File: src/rtl/kuz_stream_adapter.sv
// ---------------------------------------------------------------------------
// kuz_stream_adapter
//
// Byte-stream front/back end for the Kuznechik encryption core. Sits between
// a byte-wide host link and the core:
//   - assembles a 256-bit key from 32 input bytes, then 128-bit plaintext
//     blocks from 16 input bytes each (MSB-first packing),
//   - drives the core's read_key / read_word / input_key / input_word
//     handshake,
//   - captures output_word on core write and serialises the ciphertext out
//     as 16 bytes, MSB-first.
//
// Ports
//   i_clk, i_rst_n          clock (posedge), asynchronous active-low reset
//   i_in_data/i_in_valid    input byte stream (key bytes, then block bytes)
//   o_in_ready              byte accepted when i_in_valid & o_in_ready
//   i_rekey_req             level; high at result capture ends the session
//   o_out_data/o_out_valid  ciphertext byte stream
//   i_out_ready             byte taken when o_out_valid & i_out_ready
//   o_core_read_key         core read_key
//   o_core_read_word        core read_word
//   o_core_input_key        core input_key (256 bits)
//   o_core_input_word       core input_word (128 bits)
//   i_core_output_word      core output_word (128 bits)
//   i_core_write            core write (result valid)
//   i_core_ready            core ready (1 = busy)
// ---------------------------------------------------------------------------
module kuz_stream_adapter #(
    parameter int KEY_BYTES = 32,
    parameter int BLK_BYTES = 16
) (
    input  logic                   i_clk,
    input  logic                   i_rst_n,
    input  logic [7:0]             i_in_data,
    input  logic                   i_in_valid,
    output logic                   o_in_ready,
    input  logic                   i_rekey_req,
    output logic [7:0]             o_out_data,
    output logic                   o_out_valid,
    input  logic                   i_out_ready,
    output logic                   o_core_read_key,
    output logic                   o_core_read_word,
    output logic [8*KEY_BYTES-1:0] o_core_input_key,
    output logic [8*BLK_BYTES-1:0] o_core_input_word,
    input  logic [8*BLK_BYTES-1:0] i_core_output_word,
    input  logic                   i_core_write,
    input  logic                   i_core_ready
);

    localparam int         KEY_W    = 8 * KEY_BYTES;
    localparam int         BLK_W    = 8 * BLK_BYTES;
    localparam logic [4:0] KEY_LAST = 5'(KEY_BYTES - 1);
    localparam logic [4:0] BLK_LAST = 5'(BLK_BYTES - 1);

    typedef enum logic [2:0] {
        S_KEY_FILL  = 3'd0,
        S_KEY_RUN   = 3'd1,
        S_WORD_FILL = 3'd2,
        S_WORD_RUN  = 3'd3,
        S_WR_LOW    = 3'd4,
        S_OUT       = 3'd5
    } state_t;

    state_t           r_state;
    state_t           w_state_nxt;
    logic [4:0]       r_cnt;
    logic [KEY_W-1:0] r_key;
    logic [BLK_W-1:0] r_word;
    logic [BLK_W-1:0] r_cap;
    logic             r_busy_seen;
    logic             r_read_key;
    logic             r_read_word;
    logic             r_end;

    logic w_in_rdy;
    logic w_in_xfer;
    logic w_out_vld;
    logic w_out_xfer;
    logic w_key_done;
    logic w_blk_done;
    logic w_out_done;
    logic w_sched_done;
    logic w_capture;

    // Input is only taken while filling; everywhere else in_valid just stalls.
    assign w_in_rdy   = (r_state == S_KEY_FILL) || (r_state == S_WORD_FILL);
    assign w_in_xfer  = i_in_valid && w_in_rdy;
    assign w_out_vld  = (r_state == S_OUT);
    assign w_out_xfer = w_out_vld && i_out_ready;

    assign w_key_done   = (r_state == S_KEY_FILL)  && w_in_xfer  && (r_cnt == KEY_LAST);
    assign w_blk_done   = (r_state == S_WORD_FILL) && w_in_xfer  && (r_cnt == BLK_LAST);
    assign w_out_done   = (r_state == S_OUT)       && w_out_xfer && (r_cnt == BLK_LAST);
    // Key schedule is finished once the core has been seen busy and then idle.
    assign w_sched_done = (r_state == S_KEY_RUN)   && r_busy_seen && !i_core_ready;
    assign w_capture    = (r_state == S_WORD_RUN)  && i_core_write;

    // -----------------------------------------------------------------------
    // FSM
    // -----------------------------------------------------------------------
    always_ff @(posedge i_clk or negedge i_rst_n) begin
        if (!i_rst_n) begin
            r_state <= S_KEY_FILL;
        end else begin
            r_state <= w_state_nxt;
        end
    end

    always_comb begin
        w_state_nxt = r_state;
        case (r_state)
            S_KEY_FILL:  if (w_key_done)    w_state_nxt = S_KEY_RUN;
            S_KEY_RUN:   if (w_sched_done)  w_state_nxt = S_WORD_FILL;
            S_WORD_FILL: if (w_blk_done)    w_state_nxt = S_WORD_RUN;
            S_WORD_RUN:  if (i_core_write)  w_state_nxt = S_WR_LOW;
            // Core drops write once it has seen read_word low.
            S_WR_LOW:    if (!i_core_write) w_state_nxt = S_OUT;
            S_OUT: begin
                if (w_out_done) begin
                    w_state_nxt = r_end ? S_KEY_FILL : S_WORD_FILL;
                end
            end
            default:                        w_state_nxt = S_KEY_FILL;
        endcase
    end

    // -----------------------------------------------------------------------
    // Datapath
    // -----------------------------------------------------------------------
    always_ff @(posedge i_clk or negedge i_rst_n) begin
        if (!i_rst_n) begin
            r_cnt       <= '0;
            r_key       <= '0;
            r_word      <= '0;
            r_cap       <= '0;
            r_busy_seen <= 1'b0;
            r_read_key  <= 1'b0;
            r_read_word <= 1'b0;
            r_end       <= 1'b0;
        end else begin
            // Byte counter restarts on every state entry; it counts input
            // bytes in the fill states and output bytes in OUT.
            if (w_state_nxt != r_state) begin
                r_cnt <= '0;
            end else if (w_in_xfer || w_out_xfer) begin
                r_cnt <= r_cnt + 5'd1;
            end

            // MSB-first packing: after N shifts the first byte sits at the top.
            if ((r_state == S_KEY_FILL) && w_in_xfer) begin
                r_key <= {r_key[KEY_W-9:0], i_in_data};
            end
            if ((r_state == S_WORD_FILL) && w_in_xfer) begin
                r_word <= {r_word[BLK_W-9:0], i_in_data};
            end

            if (w_key_done) begin
                r_busy_seen <= 1'b0;
            end else if ((r_state == S_KEY_RUN) && i_core_ready) begin
                r_busy_seen <= 1'b1;
            end

            // On a rekey capture read_key falls together with read_word so
            // the core heads back to its key-load state.
            if (w_key_done) begin
                r_read_key <= 1'b1;
            end else if (w_capture && i_rekey_req) begin
                r_read_key <= 1'b0;
            end

            if (w_blk_done) begin
                r_read_word <= 1'b1;
            end else if (w_capture) begin
                r_read_word <= 1'b0;
            end

            if (w_capture) begin
                r_end <= i_rekey_req;
            end

            // Capture register doubles as the output shifter; the top byte is
            // always the one on offer, so it only moves after a transfer.
            if (w_capture) begin
                r_cap <= i_core_output_word;
            end else if (w_out_xfer) begin
                r_cap <= {r_cap[BLK_W-9:0], 8'h00};
            end
        end
    end

    assign o_in_ready        = w_in_rdy;
    assign o_out_valid       = w_out_vld;
    assign o_out_data        = r_cap[BLK_W-1 -: 8];
    assign o_core_read_key   = r_read_key;
    assign o_core_read_word  = r_read_word;
    assign o_core_input_key  = r_key;
    assign o_core_input_word = r_word;

endmodule
File: config.mk
export PLATFORM = asap7
export DESIGN_NAME = kuz_stream_adapter
export DESIGN_NICKNAME = d
export VERILOG_FILES = /design/src/rtl/kuz_stream_adapter.sv
export SDC_FILE = /design/constraint.sdc
export NUM_CORES = 1
export LEC_CHECK = 0
export ABC_AREA = 1
export BUFFER_PORTS_ARGS = -buffer_cell BUFx3_ASAP7_75t_R
export CAP_MARGIN = 30
export CORE_ASPECT_RATIO = 0.9
export CORE_MARGIN = 1
export CORE_UTILIZATION = 57
export CORNER = BC
export CTS_BUF_LIST = BUFx16f_ASAP7_75t_R
export DETAILED_ROUTE_END_ITERATION = 10
export GPL_ROUTABILITY_DRIVEN = 0
export MAX_ROUTING_LAYER = M5
export PLACE_DENSITY = 0.83
export SYNTH_ARGS = -nofsm -noshare
export SYNTH_HDL_FRONTEND = slang
export SYNTH_SLANG_ARGS = --single-unit
File: constraint.sdc
# times in ps, capacitances in fF
create_clock -name i_clk -period 340 [get_ports i_clk]
set_input_delay 68 -clock i_clk [delete_from_list [all_inputs] [get_ports i_clk]]
set_output_delay 68 -clock i_clk [all_outputs]
set_load 3 [all_outputs]
### After elaboration in Yosys (flattened, before gate mapping)

Cells that the tools add are included.

| operators by class | value |
|---|---|
| add/sub/neg operators | 1 |
| equal/unequal tests | 8 |
| multiplexer cells | 18 |
| reduce and logical (&&, ||, !) cells | 22 |

Operators by type and width:

| operator | number |
|---|---|
| 128-bit 2-to-1 mux | 2 |
| 3-bit 2-to-1 mux | 6 |
| 3-bit one-hot mux with 6 select lines | 1 |
| 1-bit logical AND | 13 |
| 5-bit 2-to-1 mux | 2 |
| 2-bit nonzero test | 5 |
| 3-bit by 2-bit == test with 1-bit output, second input constant | 2 |
| 3-bit == test, second input constant | 2 |
| 1-bit 2-to-1 mux | 6 |
| 5-bit by 1-bit adder with 5-bit output, second input constant | 1 |
| 5-bit by 4-bit == test with 1-bit output, second input constant | 1 |
| 5-bit == test, second input constant | 1 |
| 3-bit by 1-bit == test with 1-bit output, second input constant | 1 |
| 3-bit logical NOT | 1 |
| 3-bit != test | 1 |
| 1-bit logical OR | 2 |
| 2-bit 2-to-1 mux | 1 |
| 1-bit logical NOT | 1 |

| word-level totals | value |
|---|---|
| register bits after elaboration | 524 |
| bits of input ports | 143 |
| output and inout port bits | 396 |
| word-level logic and storage cells | 58 |

### Depth between registers and ports, before layout

Gate-level depths: netlist (run 1).

| logic depth | value |
|---|---|
| depth in word-level cells | 9 |
| gate-level depth with buffers | 11 |

### Least setup slack after synthesis (run 1)

No wires, ideal clock.

| timing | value |
|---|---|
| kind | input to register |
| start | input i_core_write |
| end | register r_cap[73] |
| arrival | 188.4 ps |
| required time | 325.1 ps |
| setup slack | 136.7 ps |
| stages | 7 |
| cells stage by stage | BUFx3 -> INVx1 -> NOR2x2 -> NOR2x1 -> BUFx2 -> BUFx3 -> AO221x1 |

| between the ends | value |
|---|---|
| word-level cells in the longest chain between the ends | 2 |

Ends and longest elaborated chain:

| item | RTL line | text |
|---|---|---|
| start, declared | 46 | `input logic i_core_write,` |
| 1-bit logical AND (*) | 96 | `assign w_capture = (r_state == S_WORD_RUN) && i_core_write;` |
| 128-bit 2-to-1 mux or 2-bit nonzero test (tied branches) | n/a |  |
| end signal, assigned | 184 | `r_cap <= i_core_output_word;` |
| end signal, assigned | 186 | `r_cap <= {r_cap[BLK_W-9:0], 8'h00};` |
| end, declared | 69 | `logic [BLK_W-1:0] r_cap;` |

Mark *: on every way between the ends. The rest lies on a longest branch, timed or not.
A chain may end at the register's enable or synchronous reset.

### Final worst setup path (run 1)

| timing | value |
|---|---|
| start | register r_state[0] |
| end | register r_key[118], in the netlist o_core_input_key[118] |

| between the ends | value |
|---|---|
| word-level cells in the longest chain between the ends | 4 |

Ends and longest elaborated chain:

| item | RTL line | text |
|---|---|---|
| start, declared | 64 | `state_t r_state;` |
| start signal, assigned | 105 | `r_state <= w_state_nxt;` |
| 3-bit by 2-bit == test with 1-bit output or 3-bit logical NOT (tied branches) | 86, 150 |  |
| 1-bit logical OR | 86 | `assign w_in_rdy = (r_state == S_KEY_FILL) \|\| (r_state == S_WORD_FILL);` |
| 1-bit logical AND | 87 | `assign w_in_xfer = i_in_valid && w_in_rdy;` |
| 1-bit logical AND (*) | 150 | `if ((r_state == S_KEY_FILL) && w_in_xfer) begin` |
| end signal, assigned | 151 | `r_key <= {r_key[KEY_W-9:0], i_in_data};` |
| end, declared | 67 | `logic [KEY_W-1:0] r_key;` |

Marks and branches as above.

==> impl_summary.txt, run 1 <==
----------------------------------------------------
[Outcome]
  Run status ... completed

[Clocking]
  Maximum clock insertion buffer count ... 3
  Clock latency reported for the late side of the worst-skew pair ... 64 ps
  Htree depth ... 1
  CTS tree ... done
  CTS Buf Count ... 26
  Clock-pin transition on the worst setup and hold timing paths ... 20 ps
  CTS Sinks ... 524
  Cells resized by post-CTS repair ... 0
  Number of buffers added for setup after CTS ... 0
  Buffer type at the clock tree root ... BUFx16f_ASAP7_75t_R

[Layout]
  Post-layout instance count excluding filler cells ... 3,499
  Share of layout cells above drive strength 1 ... 23.10%
  Most common library cell in the layout ignoring fill and taps ... BUFx3_ASAP7_75t_R
  Area delta synth->final ... 23.45%
  Nets ... 3,411
  FILL cells ... 2,884
  Total non-filler cell area in the finished layout ... 417.8 sq um
  Ant. Diodes ... 0
  Core Util, Final ... 70.97%
  Most frequent cells in the layout ... BUFx3_ASAP7_75t_R, INVx1_ASAP7_75t_R, DFFASRHQNx1_ASAP7_75t_R, TIEHIx1_ASAP7_75t_R, NOR2x1_ASAP7_75t_R

[Global routing]
  Overall routing resource usage ... 16.84%
  Largest net degree at the start of global routing ... 124
  Grt total ovfl ... 0
  Vias in the first global route ... 21,700
  First-pass GRT wire length ... 11,720 microns

[Setup path]
  Worst Reg2Reg Path Length in Cells ... 6
  Worst setup SP type ... flip-flop
  Reg-to-reg endpoint ... o_core_input_key[118]
  Critical register-to-register path startpoint ... r_state[0]
  Endpoint required time on the critical path ... 396 ps
  Worst-path maximum fanout ... 93
  Crit path max-delay family ... simple AND/OR/NAND/NOR gates
  CP arrival ... 357 ps
  Crit-path max cell delay ... 71 ps
  Startpoint-to-endpoint class of the critical path ... reg2reg
  Cell seen most often among critical-path stages ... NAND2x2_ASAP7_75t_R
  Number of buffer and inverter stages on the critical path ... 1
  Setup slack of the most critical reg-to-reg path ... 39 ps
  Kind of capture point of the worst setup path ... flip-flop
  Cells along the critical path ... NAND2x2, NOR2x2, NAND2x2, BUFx24, NOR2x1, AO21x1
  Cell with the largest stage delay on the worst path ... DFFASRHQNx1_ASAP7_75t_R

[Pwr]
  P_leak ... 189.8 nW
  Worst supply voltage drop on vdd ... 0.01213 V
  PwrDens ... 23,780 nW/um^2

[Route]
  Final routed DRC violation total ... 0
  Iter 0 DRT Violations ... 1,010
  Via count of the routed design ... 23,670
  Post-Route WL ... 7639 microns
  Average detailed-routed wire length per instance ... 2.183 microns
  First-pass detailed-route iteration total ... 5
  Via density per instance ... 6.765
  Number of routed nets with antenna violations ... 0

[Floorplan]
  Boundary pin count ... 539
  Effective utilization at floorplan ... 57.49%
  Horiz. Die Dim ... 27.68 microns
  DIE HEIGHT ... 25.12 microns
  Number of rows created at floorplan ... 85
  Die Outline Area ... 695.3 sq um
  Core Region ... 588.7 sq um

[Run]
  # Max-Cap Violations ... 0

[Synth]
  Sequential cell area fraction in the yosys report ... 58.70%
  Share of the synthesized area in compound gates (AO/OA/AOI/OAI) ... 15.89%
  Post-synth top area share ... 58.70%
  Main combinational cell family by area after synthesis ... compound AO/OA/AOI/OAI gates
  Netlist cell types ... 28
  Leading post-synthesis cells by cell area ... DFFASRHQNx1_ASAP7_75t_R, NOR2x1_ASAP7_75t_R, AO21x1_ASAP7_75t_R, INVx1_ASAP7_75t_R, AO221x1_ASAP7_75t_R
  Cell type with the largest total area after synthesis ... DFFASRHQNx1_ASAP7_75t_R
  Adder-cell area share of the yosys netlist ... 0%
  Post-synthesis simple-gate area fraction ... 14.61%
  Number of standard cells after synthesis ... 2,279
  Yosys reg bits ... 524
  Post-synthesis area per instance ... 0.1485 sq um
  Post-synthesis xor/xnor area fraction ... 0.1422%
  Post-synthesis instance area ... 338.4 sq um
  Number of warning messages in the yosys log ... 1

[STA]
  Tightest Pin Transition ... 217.1 ps
  Fin crit share ... 88.61%
  Final critical-path required period ... 301.3 ps
  Setup Total Neg Slack ... 0 ps
  Final setup fails ... 0
  Endpoints failing hold ... 0
  Worst relative slew slack ... 32.15%
  Highest Clock Rate ... 3319 MHz
  Maximum clock skew at final layout ... 7.161 ps
  Unrepaired setup endpoints after global routing ... false
  Final slew viol count ... 0

[Placed design]
  HPWL reported at the end of detailed placement ... 5840 microns
  Number of port buffers ... 538
  Number of cells after detailed placement ... 3,452
  Placed cell area ... 407.4 sq um

[Hold path]
  HP Class ... in2reg
  Worst-case hold path end point ... r_cap[5]
  Worst Hold Path Cells ... 2
  Launch point of the worst hold path ... i_core_output_word[5]

----------------------------------------------------
cells by family after synthesis:
kind of cell / after synthesis
and+or+nand+nor: 553
buffers and inverters: 670
xor gates and xnor gates: 3
AOI/OAI and AO/OA: 528
other: 1
DFF: 524
report_power, final:
group	switching, mW	leakage, nW	total [mW]	internal [mW]
clock network	0.809	9.72	1.56	0.753
registers	0.597	55.7	3.83	3.23
logic	2.57	124	4.54	1.97
total	3.98	190	9.93	5.95
layer usage:
| layer | wire [microns] | vias up | GRT usage [%] |
|---|---|---|---|
| M7 | 0 | - | - |
| M3 | 3657 | 2186 | 25.54 |
| M1 | - | 8430 | - |
| M4 | 1428 | 357 | 6.165 |
| M2 | 2204 | 12700 | 29.08 |
| M6 | 0 | 0 | - |
| M5 | 349 | 0 | 3.295 |
worst max-delay path by stage:
stage,start,to,slack (ps),depth (start not counted)
after floorplan,i_core_write,r_cap[73],137,7
after global placement,i_in_valid,o_core_input_key[187],82,8
after detailed placement,i_in_valid,r_cnt[1],78,10
after CTS,r_state[1],o_out_valid,59,5
after global routing,r_state[0],o_core_input_key[102],48,6
final,r_state[0],o_core_input_key[118],39,6
synth_stat cells:
master	instances
OA21x2_ASAP7_75t_R	1
NOR2x1_ASAP7_75t_R	401
BUFx3_ASAP7_75t_R	21
INVx1_ASAP7_75t_R	530
INVx3_ASAP7_75t_R	2
AND2x2_ASAP7_75t_R	120
TIEHIx1_ASAP7_75t_R	1
DFFASRHQNx1_ASAP7_75t_R	524
NOR2x2_ASAP7_75t_R	5
XNOR2x2_ASAP7_75t_R	1
AO32x1_ASAP7_75t_R	8
INVx2_ASAP7_75t_R	1
AOI21x1_ASAP7_75t_R	4
OAI21x1_ASAP7_75t_R	8
NOR3x1_ASAP7_75t_R	1
BUFx6f_ASAP7_75t_R	31
NAND2x1_ASAP7_75t_R	13
BUFx4f_ASAP7_75t_R	1
AO221x1_ASAP7_75t_R	120
BUFx2_ASAP7_75t_R	83
AO21x1_ASAP7_75t_R	387
NAND3x1_ASAP7_75t_R	4
NAND3x2_ASAP7_75t_R	1
INVx6_ASAP7_75t_R	1
AND4x1_ASAP7_75t_R	1
XOR2x2_ASAP7_75t_R	2
NAND2x2_ASAP7_75t_R	3
AND3x1_ASAP7_75t_R	4
flip-flops by register name, summed over array words and instances, names as in the netlist:
signal,count
o_core_read_word,1
r_cap,128
o_core_read_key,1
r_cnt,5
o_core_input_key,256
r_busy_seen,1
r_end,1
r_state,3
o_core_input_word,128
worst register-to-register path: stages (launching register included):
cell and delay (ps):
DFFASRHQNx1_ASAP7_75t_R 71, NAND2x2_ASAP7_75t_R 31, NOR2x2_ASAP7_75t_R 16, NAND2x2_ASAP7_75t_R 39
BUFx24_ASAP7_75t_R 46, NOR2x1_ASAP7_75t_R 72, AO21x1_ASAP7_75t_R 20
cell type report:
class                           count  area (sq um)  area share, %
Clock buffer                       27         8.661          2.073
Tie cell                          524         22.92          5.486
Tap cell                          213         6.211          1.487
Multi-Input combinational cell   1084         103.9          24.88
Clock inverter                     19         1.589         0.3804
Sequential cell                   524         198.6          47.55
Timing Repair Buffer              574         52.30          12.52
Inverter                          534         23.50          5.626
per-stage QoR:
step | total power, mW | hold slack, ps | setup slack, ps
4_1_cts | 9.936 | 8.515 | 58.57
6_report | 9.933 | 14.95 | 38.73
2_1_floorplan | 7.038 | 37.00 | 136.7
5_1_grt | 10.22 | 10.99 | 47.61
3_3_place_gp | 8.326 | 38.47 | 81.95
3_5_place_dp | 8.387 | 39.37 | 78.00
repair_timing:
item | in CTS | in global routing
setup endpoints to repair | 0 | 0
endpoints found under the hold margin | 2 | 0
hold buffers | 1 | 0
Note: power is estimated with default switching activity, not from simulation.
==> run 2: changes to the inputs <==
==> constraint.sdc (replaced) <==
# times in ps, capacitances in fF
create_clock -name i_clk -period 380 [get_ports i_clk]
set_input_delay 76 -clock i_clk [delete_from_list [all_inputs] [get_ports i_clk]]
set_output_delay 76 -clock i_clk [all_outputs]
set_load 3 [all_outputs]
==> run 2 against run 1 <==
Effect of this change:
- clock-buffer cell count stayed put
- worst setup slack better by 16 ps
- worst hold slack worse by 4.1 ps
- critical path type unchanged
- critical endpoint is now o_core_input_key[166]
- largest cell class unchanged
==> impl_summary.txt, run 2 (synthesis gave the netlist of run 1 again) <==
----------------------------------------------------
[Outcome]
  Run status ... completed

[Route]
  Iter 0 DRT Violations ... 964 (-4.6%)
  Via density per instance ... 6.762 (about the same)
  First-pass detailed-route iteration total ... 7 (+2)
  M3 WL ... 3652 microns (-0.14%)
  Number of routed nets with antenna violations ... 0 (unchanged)
  Via count of the routed design ... 23,630 (-0.17%)
  M4 wire length ... 1381 microns (-3.3%)
  Wire length the detailed router placed on M2 ... 2291 microns (+3.9%)
  Post-Route WL ... 7686 microns (+0.62%)
  Final routed DRC violation total ... 0 (unchanged)
  Topmost layer with routed signal wires ... M5
  Average detailed-routed wire length per instance ... 2.200 microns (+0.76%)

[Setup path]
  Endpoint required time on the critical path ... 437 ps (+41 ps)
  Kind of capture point of the worst setup path ... flip-flop
  Crit path max-delay family ... simple AND/OR/NAND/NOR gates
  CP arrival ... 382 ps (+25 ps)
  Setup slack of the most critical reg-to-reg path ... 55 ps (+16 ps)
  Startpoint-to-endpoint class of the critical path ... reg2reg
  Worst-path maximum fanout ... 141 (+52%)
  Number of buffer and inverter stages on the critical path ... 1 (unchanged)
  Cell seen most often among critical-path stages ... NAND2x2_ASAP7_75t_R
  Worst setup SP type ... flip-flop
  Crit-path max cell delay ... 73 ps (+2 ps)
  Cells along the critical path ... NAND2x2, NOR2x2, NAND2x2, BUFx24, NOR2x1, AO21x1
  Cell with the largest stage delay on the worst path ... DFFASRHQNx1_ASAP7_75t_R

[Clocking]
  CTS tree ... done
  Htree depth ... 1 (unchanged)
  Maximum clock insertion buffer count ... 3 (unchanged)
  Buffer type at the clock tree root ... BUFx16f_ASAP7_75t_R
  CTS Hold Buffers Added ... 0 (-1)
  CTS Sinks ... 524 (unchanged)
  Clock-pin transition on the worst setup and hold timing paths ... 18 ps (-2 ps)
  Cells resized by post-CTS repair ... 0 (unchanged)
  Clock latency reported for the late side of the worst-skew pair ... 66 ps (+2 ps)
  CTS Buf Count ... 26 (unchanged)
  Number of buffers added for setup after CTS ... 0 (unchanged)

[Floorplan]
  Number of rows created at floorplan ... 85 (unchanged)
  Boundary pin count ... 539 (unchanged)
  Die Outline Area ... 695.3 sq um (unchanged)
  DIE HEIGHT ... 25.12 microns (unchanged)
  Effective utilization at floorplan ... 57.49% (unchanged)
  Core Region ... 588.7 sq um (unchanged)
  Horiz. Die Dim ... 27.68 microns (unchanged)

[Layout]
  Core Util, Final ... 70.69% (-0.28 points)
  FILL cells ... 2,823 (-2.1%)
  Area delta synth->final ... 22.96%
  Flip-flop count of the largest register, all copies and words added ... 256 (unchanged)
  Most frequent cells in the layout ... BUFx3_ASAP7_75t_R, INVx1_ASAP7_75t_R, DFFASRHQNx1_ASAP7_75t_R, TIEHIx1_ASAP7_75t_R, NOR2x1_ASAP7_75t_R
  Most common library cell in the layout ignoring fill and taps ... BUFx3_ASAP7_75t_R
  Share of layout cells above drive strength 1 ... 22.89% (-0.21 points)
  Ant. Diodes ... 0 (unchanged)
  Post-layout instance count excluding filler cells ... 3,494 (-0.14%)
  Nets ... 3,406 (-0.15%)

[Hold path]
  HP Class ... in2async

[STA]
  Maximum clock skew at final layout ... 10.84 ps (+3.674 ps)
  Endpoints failing hold ... 0 (unchanged)
  Highest Clock Rate ... 3077 MHz (-7.3%)
  Final setup fails ... 0 (unchanged)
  Final critical-path required period ... 324.9 ps (+23.68 ps)
  Setup Total Neg Slack ... 0 ps (unchanged)
  WHS ... 10.87 ps (-4.078 ps)
  Tightest Pin Transition ... 201.3 ps (-15.80 ps)
  Fin crit share ... 85.51% (-3.1 points)
  Worst path setup slack after routing ... 55.05 ps (+16.32 ps)
  Final slew viol count ... 0 (unchanged)
  Unrepaired setup endpoints after global routing ... false
  Worst relative slew slack ... 37.08% (+4.9 points)

[Placed design]
  Number of cells after detailed placement ... 3,448 (-0.12%)
  Worst setup slack before clock tree synthesis ... 95.96 ps (+17.96 ps)
  Number of port buffers ... 538 (unchanged)
  HPWL reported at the end of detailed placement ... 5885 microns (+0.77%)

[Pwr]
  PwrDens ... 21,260 nW/um^2 (-11%)
  Worst supply voltage drop on vdd ... 0.008609 V (-29%)
  P_leak ... 188.0 nW (-0.92%)

[Global routing]
  Overall routing resource usage ... 16.96% (+0.11 points)
  First-pass GRT wire length ... 11,810 microns (+0.73%)
  Vias in the first global route ... 21,770 (+0.33%)
  Largest net degree at the start of global routing ... 142 (+15%)
  Grt total ovfl ... 0 (unchanged)

[Run]
  # Max-Cap Violations ... 0 (unchanged)

----------------------------------------------------
## run 2: changes by cell type in the layout (fill, tap and decap cells not counted), sizes merged
| cell | delta |
|---|---|
| CKINVDC | -1 |
| BUF | -5 |
| INV | +1 |
## run 2: worst paths after layout
check                                       from               endpoint  cells past startpoint
max                                   r_state[0]  o_core_input_key[166]                      6
min                                      i_rst_n              r_cap[34]                      1
max reg2reg                           r_state[0]  o_core_input_key[166]                      6
min reg2reg                                r_end                  r_end                      1
max in group asynchronous                i_rst_n  o_core_input_word[36]                      2
min in group i_clk         i_core_output_word[5]               r_cap[5]                      2
## run 2: through the flow
step	instance area [sq um]	total power, mW
final	416.1	8.846
after global routing	416.1	9.107
after CTS	416.1	8.848
after detailed placement	406.2	7.475
after global placement	406.2	7.416
after floorplan	361.3	6.297
## run 2: area by class of cell
type,instances,area [sq um],area share (%)
clock buffer,27,8.661,2.081
clock inverter,19,1.239,0.2978
inverter,534,23.50,5.648
multi-input combinational,1084,103.9,24.98
sequential,524,198.6,47.74
tap,213,6.211,1.493
tie,524,22.92,5.508
timing repair buffer,569,51.00,12.26
## run 2: report_power, final
group	internal, mW	switching [mW]
clock network	0.671	0.719
registers	2.89	0.534
logic	1.73	2.30
total	5.29	3.56
## run 2: per-layer routing
layer	vias to the layer above	track usage, %
M7	-	-
M6	0	-
M5	0	3.403
M4	360	6.420
M3	2106	25.39
M2	12740	29.38
M1	8420	-
==> run 3: changes to the inputs <==
--- a/config.mk
+++ b/config.mk
@@ -5,7 +5,6 @@
 export SDC_FILE = /design/constraint.sdc
 export NUM_CORES = 1
 export LEC_CHECK = 0
-export ABC_AREA = 1
 export BUFFER_PORTS_ARGS = -buffer_cell BUFx3_ASAP7_75t_R
 export CAP_MARGIN = 30
 export CORE_ASPECT_RATIO = 0.9
==> run 3 against run 2 <==
Effect of this change:
- core utilization grew 0.71 points
- clock-buffer cell count is the same
- maximum frequency grew 19%
- synthesized area grew 1.6%
- first-iteration DRC count shrank 10%
- global-route usage shrank 0.16 points
- cell count is essentially flat
- worst setup slack gained 52 ps
- via count grew 0.27%
- critical path depth is the same
- sequential cell count is the same
- non-clock buffer count grew 11
==> impl_summary.txt, run 3 <==
----------------------------------------------------
[Global routing]
  Grt total ovfl ... 0 (unchanged)
  First-pass GRT wire length ... 11,770 microns (-0.28%)
  Overall routing resource usage ... 16.79% (-0.16 points)
  Vias in the first global route ... 21,760 (-0.055%)
  Largest net degree at the start of global routing ... 134 (-5.6%)

[Synth]
  Netlist cell types ... 29 (+3.6%)
  Number of standard cells after synthesis ... 2,270 (-0.39%)
  Yosys reg bits ... 524 (unchanged)
  Dominant cell by count in the synthesized netlist ... DFFASRHQNx1_ASAP7_75t_R
  Post-synth top area share ... 57.79% (-0.91 points)
  Leading post-synthesis cells by cell area ... DFFASRHQNx1_ASAP7_75t_R, OA21x2_ASAP7_75t_R, NAND2x1_ASAP7_75t_R, INVx1_ASAP7_75t_R, AO221x2_ASAP7_75t_R
  Most used flip-flop cell after synthesis ... DFFASRHQNx1_ASAP7_75t_R
  Number of warning messages in the yosys log ... 1 (unchanged)
  Async SR Flop Fraction ... 100.0% (unchanged)
  Post-synthesis instance area ... 343.7 sq um (+1.6%)
  Sequential cell area fraction in the yosys report ... 57.79% (-0.91 points)
  Post-synthesis area per instance ... 0.1514 sq um (+2.0%)
  Commonest cells post-synth ... DFFASRHQNx1_ASAP7_75t_R, INVx1_ASAP7_75t_R, OA21x2_ASAP7_75t_R
  Cell type with the largest total area after synthesis ... DFFASRHQNx1_ASAP7_75t_R

[Floorplan]
  DIE HEIGHT ... 25.30 microns (+0.72%)
  Boundary pin count ... 539 (unchanged)
  Number of rows created at floorplan ... 85 (unchanged)
  Die Outline Area ... 705.4 sq um (+1.5%)
  Effective utilization at floorplan ... 58.03% (+0.54 points)
  Core Region ... 592.4 sq um (+0.63%)
  Horiz. Die Dim ... 27.89 microns (+0.73%)

[Route]
  Via count of the routed design ... 23,690 (+0.27%)
  Via density per instance ... 6.777 (+0.21%)
  Average detailed-routed wire length per instance ... 2.227 microns (+1.2%)
  Post-Route WL ... 7786 microns (+1.3%)
  Final routed DRC violation total ... 0 (unchanged)
  Iter 0 DRT Violations ... 863 (-10%)
  First-pass detailed-route iteration total ... 4 (-3)
  Number of routed nets with antenna violations ... 0 (unchanged)

[STA]
  Worst path setup slack after routing ... 106.9 ps (+51.89 ps)
  Highest Clock Rate ... 3662 MHz (+19%)
  Endpoints failing hold ... 0 (unchanged)
  Final slew viol count ... 0 (unchanged)
  Final critical-path required period ... 273.1 ps (-51.89 ps)
  Fin crit share ... 71.86% (-14 points)
  Worst relative slew slack ... 36.52% (-0.56 points)
  Maximum clock skew at final layout ... 6.574 ps (-4.261 ps)
  Final setup fails ... 0 (unchanged)
  Tightest Pin Transition ... 203.1 ps (+1.803 ps)
  Setup Total Neg Slack ... 0 ps (unchanged)
  Unrepaired setup endpoints after global routing ... false

[Layout]
  Nets ... 3,407 (+0.029%)
  Ant. Diodes ... 0 (unchanged)
  Total non-filler cell area in the finished layout ... 423.0 sq um (+1.6%)
  Area delta synth->final ... 23.05% (about the same)
  Most frequent cells in the layout ... BUFx3_ASAP7_75t_R, INVx1_ASAP7_75t_R, DFFASRHQNx1_ASAP7_75t_R, TIEHIx1_ASAP7_75t_R, OA21x2_ASAP7_75t_R
  Flip-flop count of the largest register, all copies and words added ... 256 (unchanged)
  FILL cells ... 2,821 (-0.071%)
  Share of layout cells above drive strength 1 ... 34.36% (+11 points)
  Most common library cell in the layout ignoring fill and taps ... BUFx3_ASAP7_75t_R

[Placed design]
  Worst setup slack before clock tree synthesis ... 109.9 ps (+13.98 ps)
  HPWL reported at the end of detailed placement ... 5861 microns (-0.41%)
  Placed cell area ... 412.5 sq um (+1.6%)
  Number of port buffers ... 538 (unchanged)

[Setup path]
  Crit-path max cell delay ... 68 ps (-5 ps)
  Endpoint required time on the critical path ... 436 ps (about the same)
  Cells along the critical path ... INVx1, AND4x2, OR2x6, BUFx6f, NOR2x1, AO221x2
  CP arrival ... 329 ps (-53 ps)
  Cell with the largest stage delay on the worst path ... DFFASRHQNx1_ASAP7_75t_R
  Startpoint-to-endpoint class of the critical path ... reg2reg
  Worst-path maximum fanout ... 40 (-72%)
  Worst setup SP type ... flip-flop
  Kind of capture point of the worst setup path ... flip-flop

[Clocking]
  Number of buffers added for setup after CTS ... 0 (unchanged)
  Maximum clock insertion buffer count ... 3 (unchanged)
  Clock-pin transition on the worst setup and hold timing paths ... 16 ps (-2 ps)
  CTS tree ... done
  Htree depth ... 1 (unchanged)
  Clock latency reported for the late side of the worst-skew pair ... 64 ps (-3 ps)
  CTS Hold Buffers Added ... 0 (unchanged)
  CTS Buf Count ... 26 (unchanged)
  CTS Sinks ... 524 (unchanged)
  Cells resized by post-CTS repair ... 0 (unchanged)
  Buffer type at the clock tree root ... BUFx16f_ASAP7_75t_R

[Pwr]
  Clock power share ... 14.6% (-1.1 points)
  Net switching component of the power ... 3.705 mW (+4.2%)
  Switching share of power ... 38.02% (-2.2 points)
  Reg power frac ... 39.5% (+0.8 points)
  Cell Int Power ... 6.041 mW (+14%)
  Final Power ... 9.746 mW (+10%)
  Combinational share of power ... 45.9% (+0.3 points)
  PwrDens ... 23,040 nW/um^2 (+8.4%)
  P_leak ... 238.0 nW (+27%)
  Worst supply voltage drop on vdd ... 0.009215 V (+7.0%)

[Hold path]
  HP Class ... in2async

[Outcome]
  Run status ... completed

[Run]
  # Max-Cap Violations ... 0 (unchanged)

----------------------------------------------------
-- run 3: kinds of logic after synthesis --
logic type / count (synthesis) / share of synthesized area (%)
compound gates: 526 / 17.51
xor+xnor: 4 / 0.1866
buf+inv: 662 / 10.34
other cells: 1 / 0.01272
flops: 524 / 57.79
simple gates: 553 / 14.17
-- run 3: through the flow --
step           std cells  hold slack (ps)  utilization, %
3_5_place_dp        3449            46.96           69.64
6_report            3496            13.49           71.40
4_1_cts             3496            9.828           71.40
2_1_floorplan       2793            44.47               -
5_1_grt             3496            12.57           71.40
3_3_place_gp        3449            45.77           69.64
-- run 3: path summary, 6_finish.rpt --
| check | from | end | slack (ps) | cells past startpoint |
|---|---|---|---|---|
| hold / removal | i_rst_n | o_core_input_word[50] | 13 | 1 |
| setup / recovery | r_state[1] | r_cap[15] | 107 | 6 |
| setup reg to reg | r_state[1] | r_cap[15] | 107 | 6 |
| hold reg to reg | o_core_input_word[0] | o_core_input_word[8] | 40 | 2 |
| min in group i_clk | i_in_data[2] | o_core_input_key[2] | 23 | 2 |
| max in group asynchronous | i_rst_n | r_cap[45] | 224 | 2 |
-- run 3: per-layer routing --
layer  vias to the layer above  GRT usage (%)  routed length [microns]
M1                        8429              -                        -
M2                       12860          29.90                     2414
M3                        2004          25.30                     3722
M4                         399          4.650                     1207
M5                           0          4.040                      441
M6                           0              -                        0
M7                           -              -                        0
-- run 3: critical path: cells and delay by family, from the launching register on --
kind / cells / cell delay, ps
AO/OA/AOI/OAI: 1 / 27
AND/OR/NAND/NOR: 3 / 82
buffers and inverters: 2 / 58
flip-flops: 1 / 68
-- run 3: layout make-up --
cell class,count,area (sq um),share of cell area (%)
timing repair buffer,580,51.96,12.29
sequential,524,198.6,46.96
tap,213,6.211,1.468
inverter,525,23.02,5.443
multi-input combinational,1083,109.8,25.95
tie,524,22.92,5.419
clock buffer,27,8.661,2.048
clock inverter,20,1.779,0.4205
-- run 3: power by group through the flow --
stage	clock network, mW	logic [mW]	registers, mW
2_1_floorplan	0	3.02	3.81
3_3_place_gp	0	4.42	3.89
3_5_place_dp	0	4.46	3.89
4_1_cts	1.43	4.48	3.85
5_1_grt	1.48	4.63	3.89
6_report	1.42	4.47	3.85
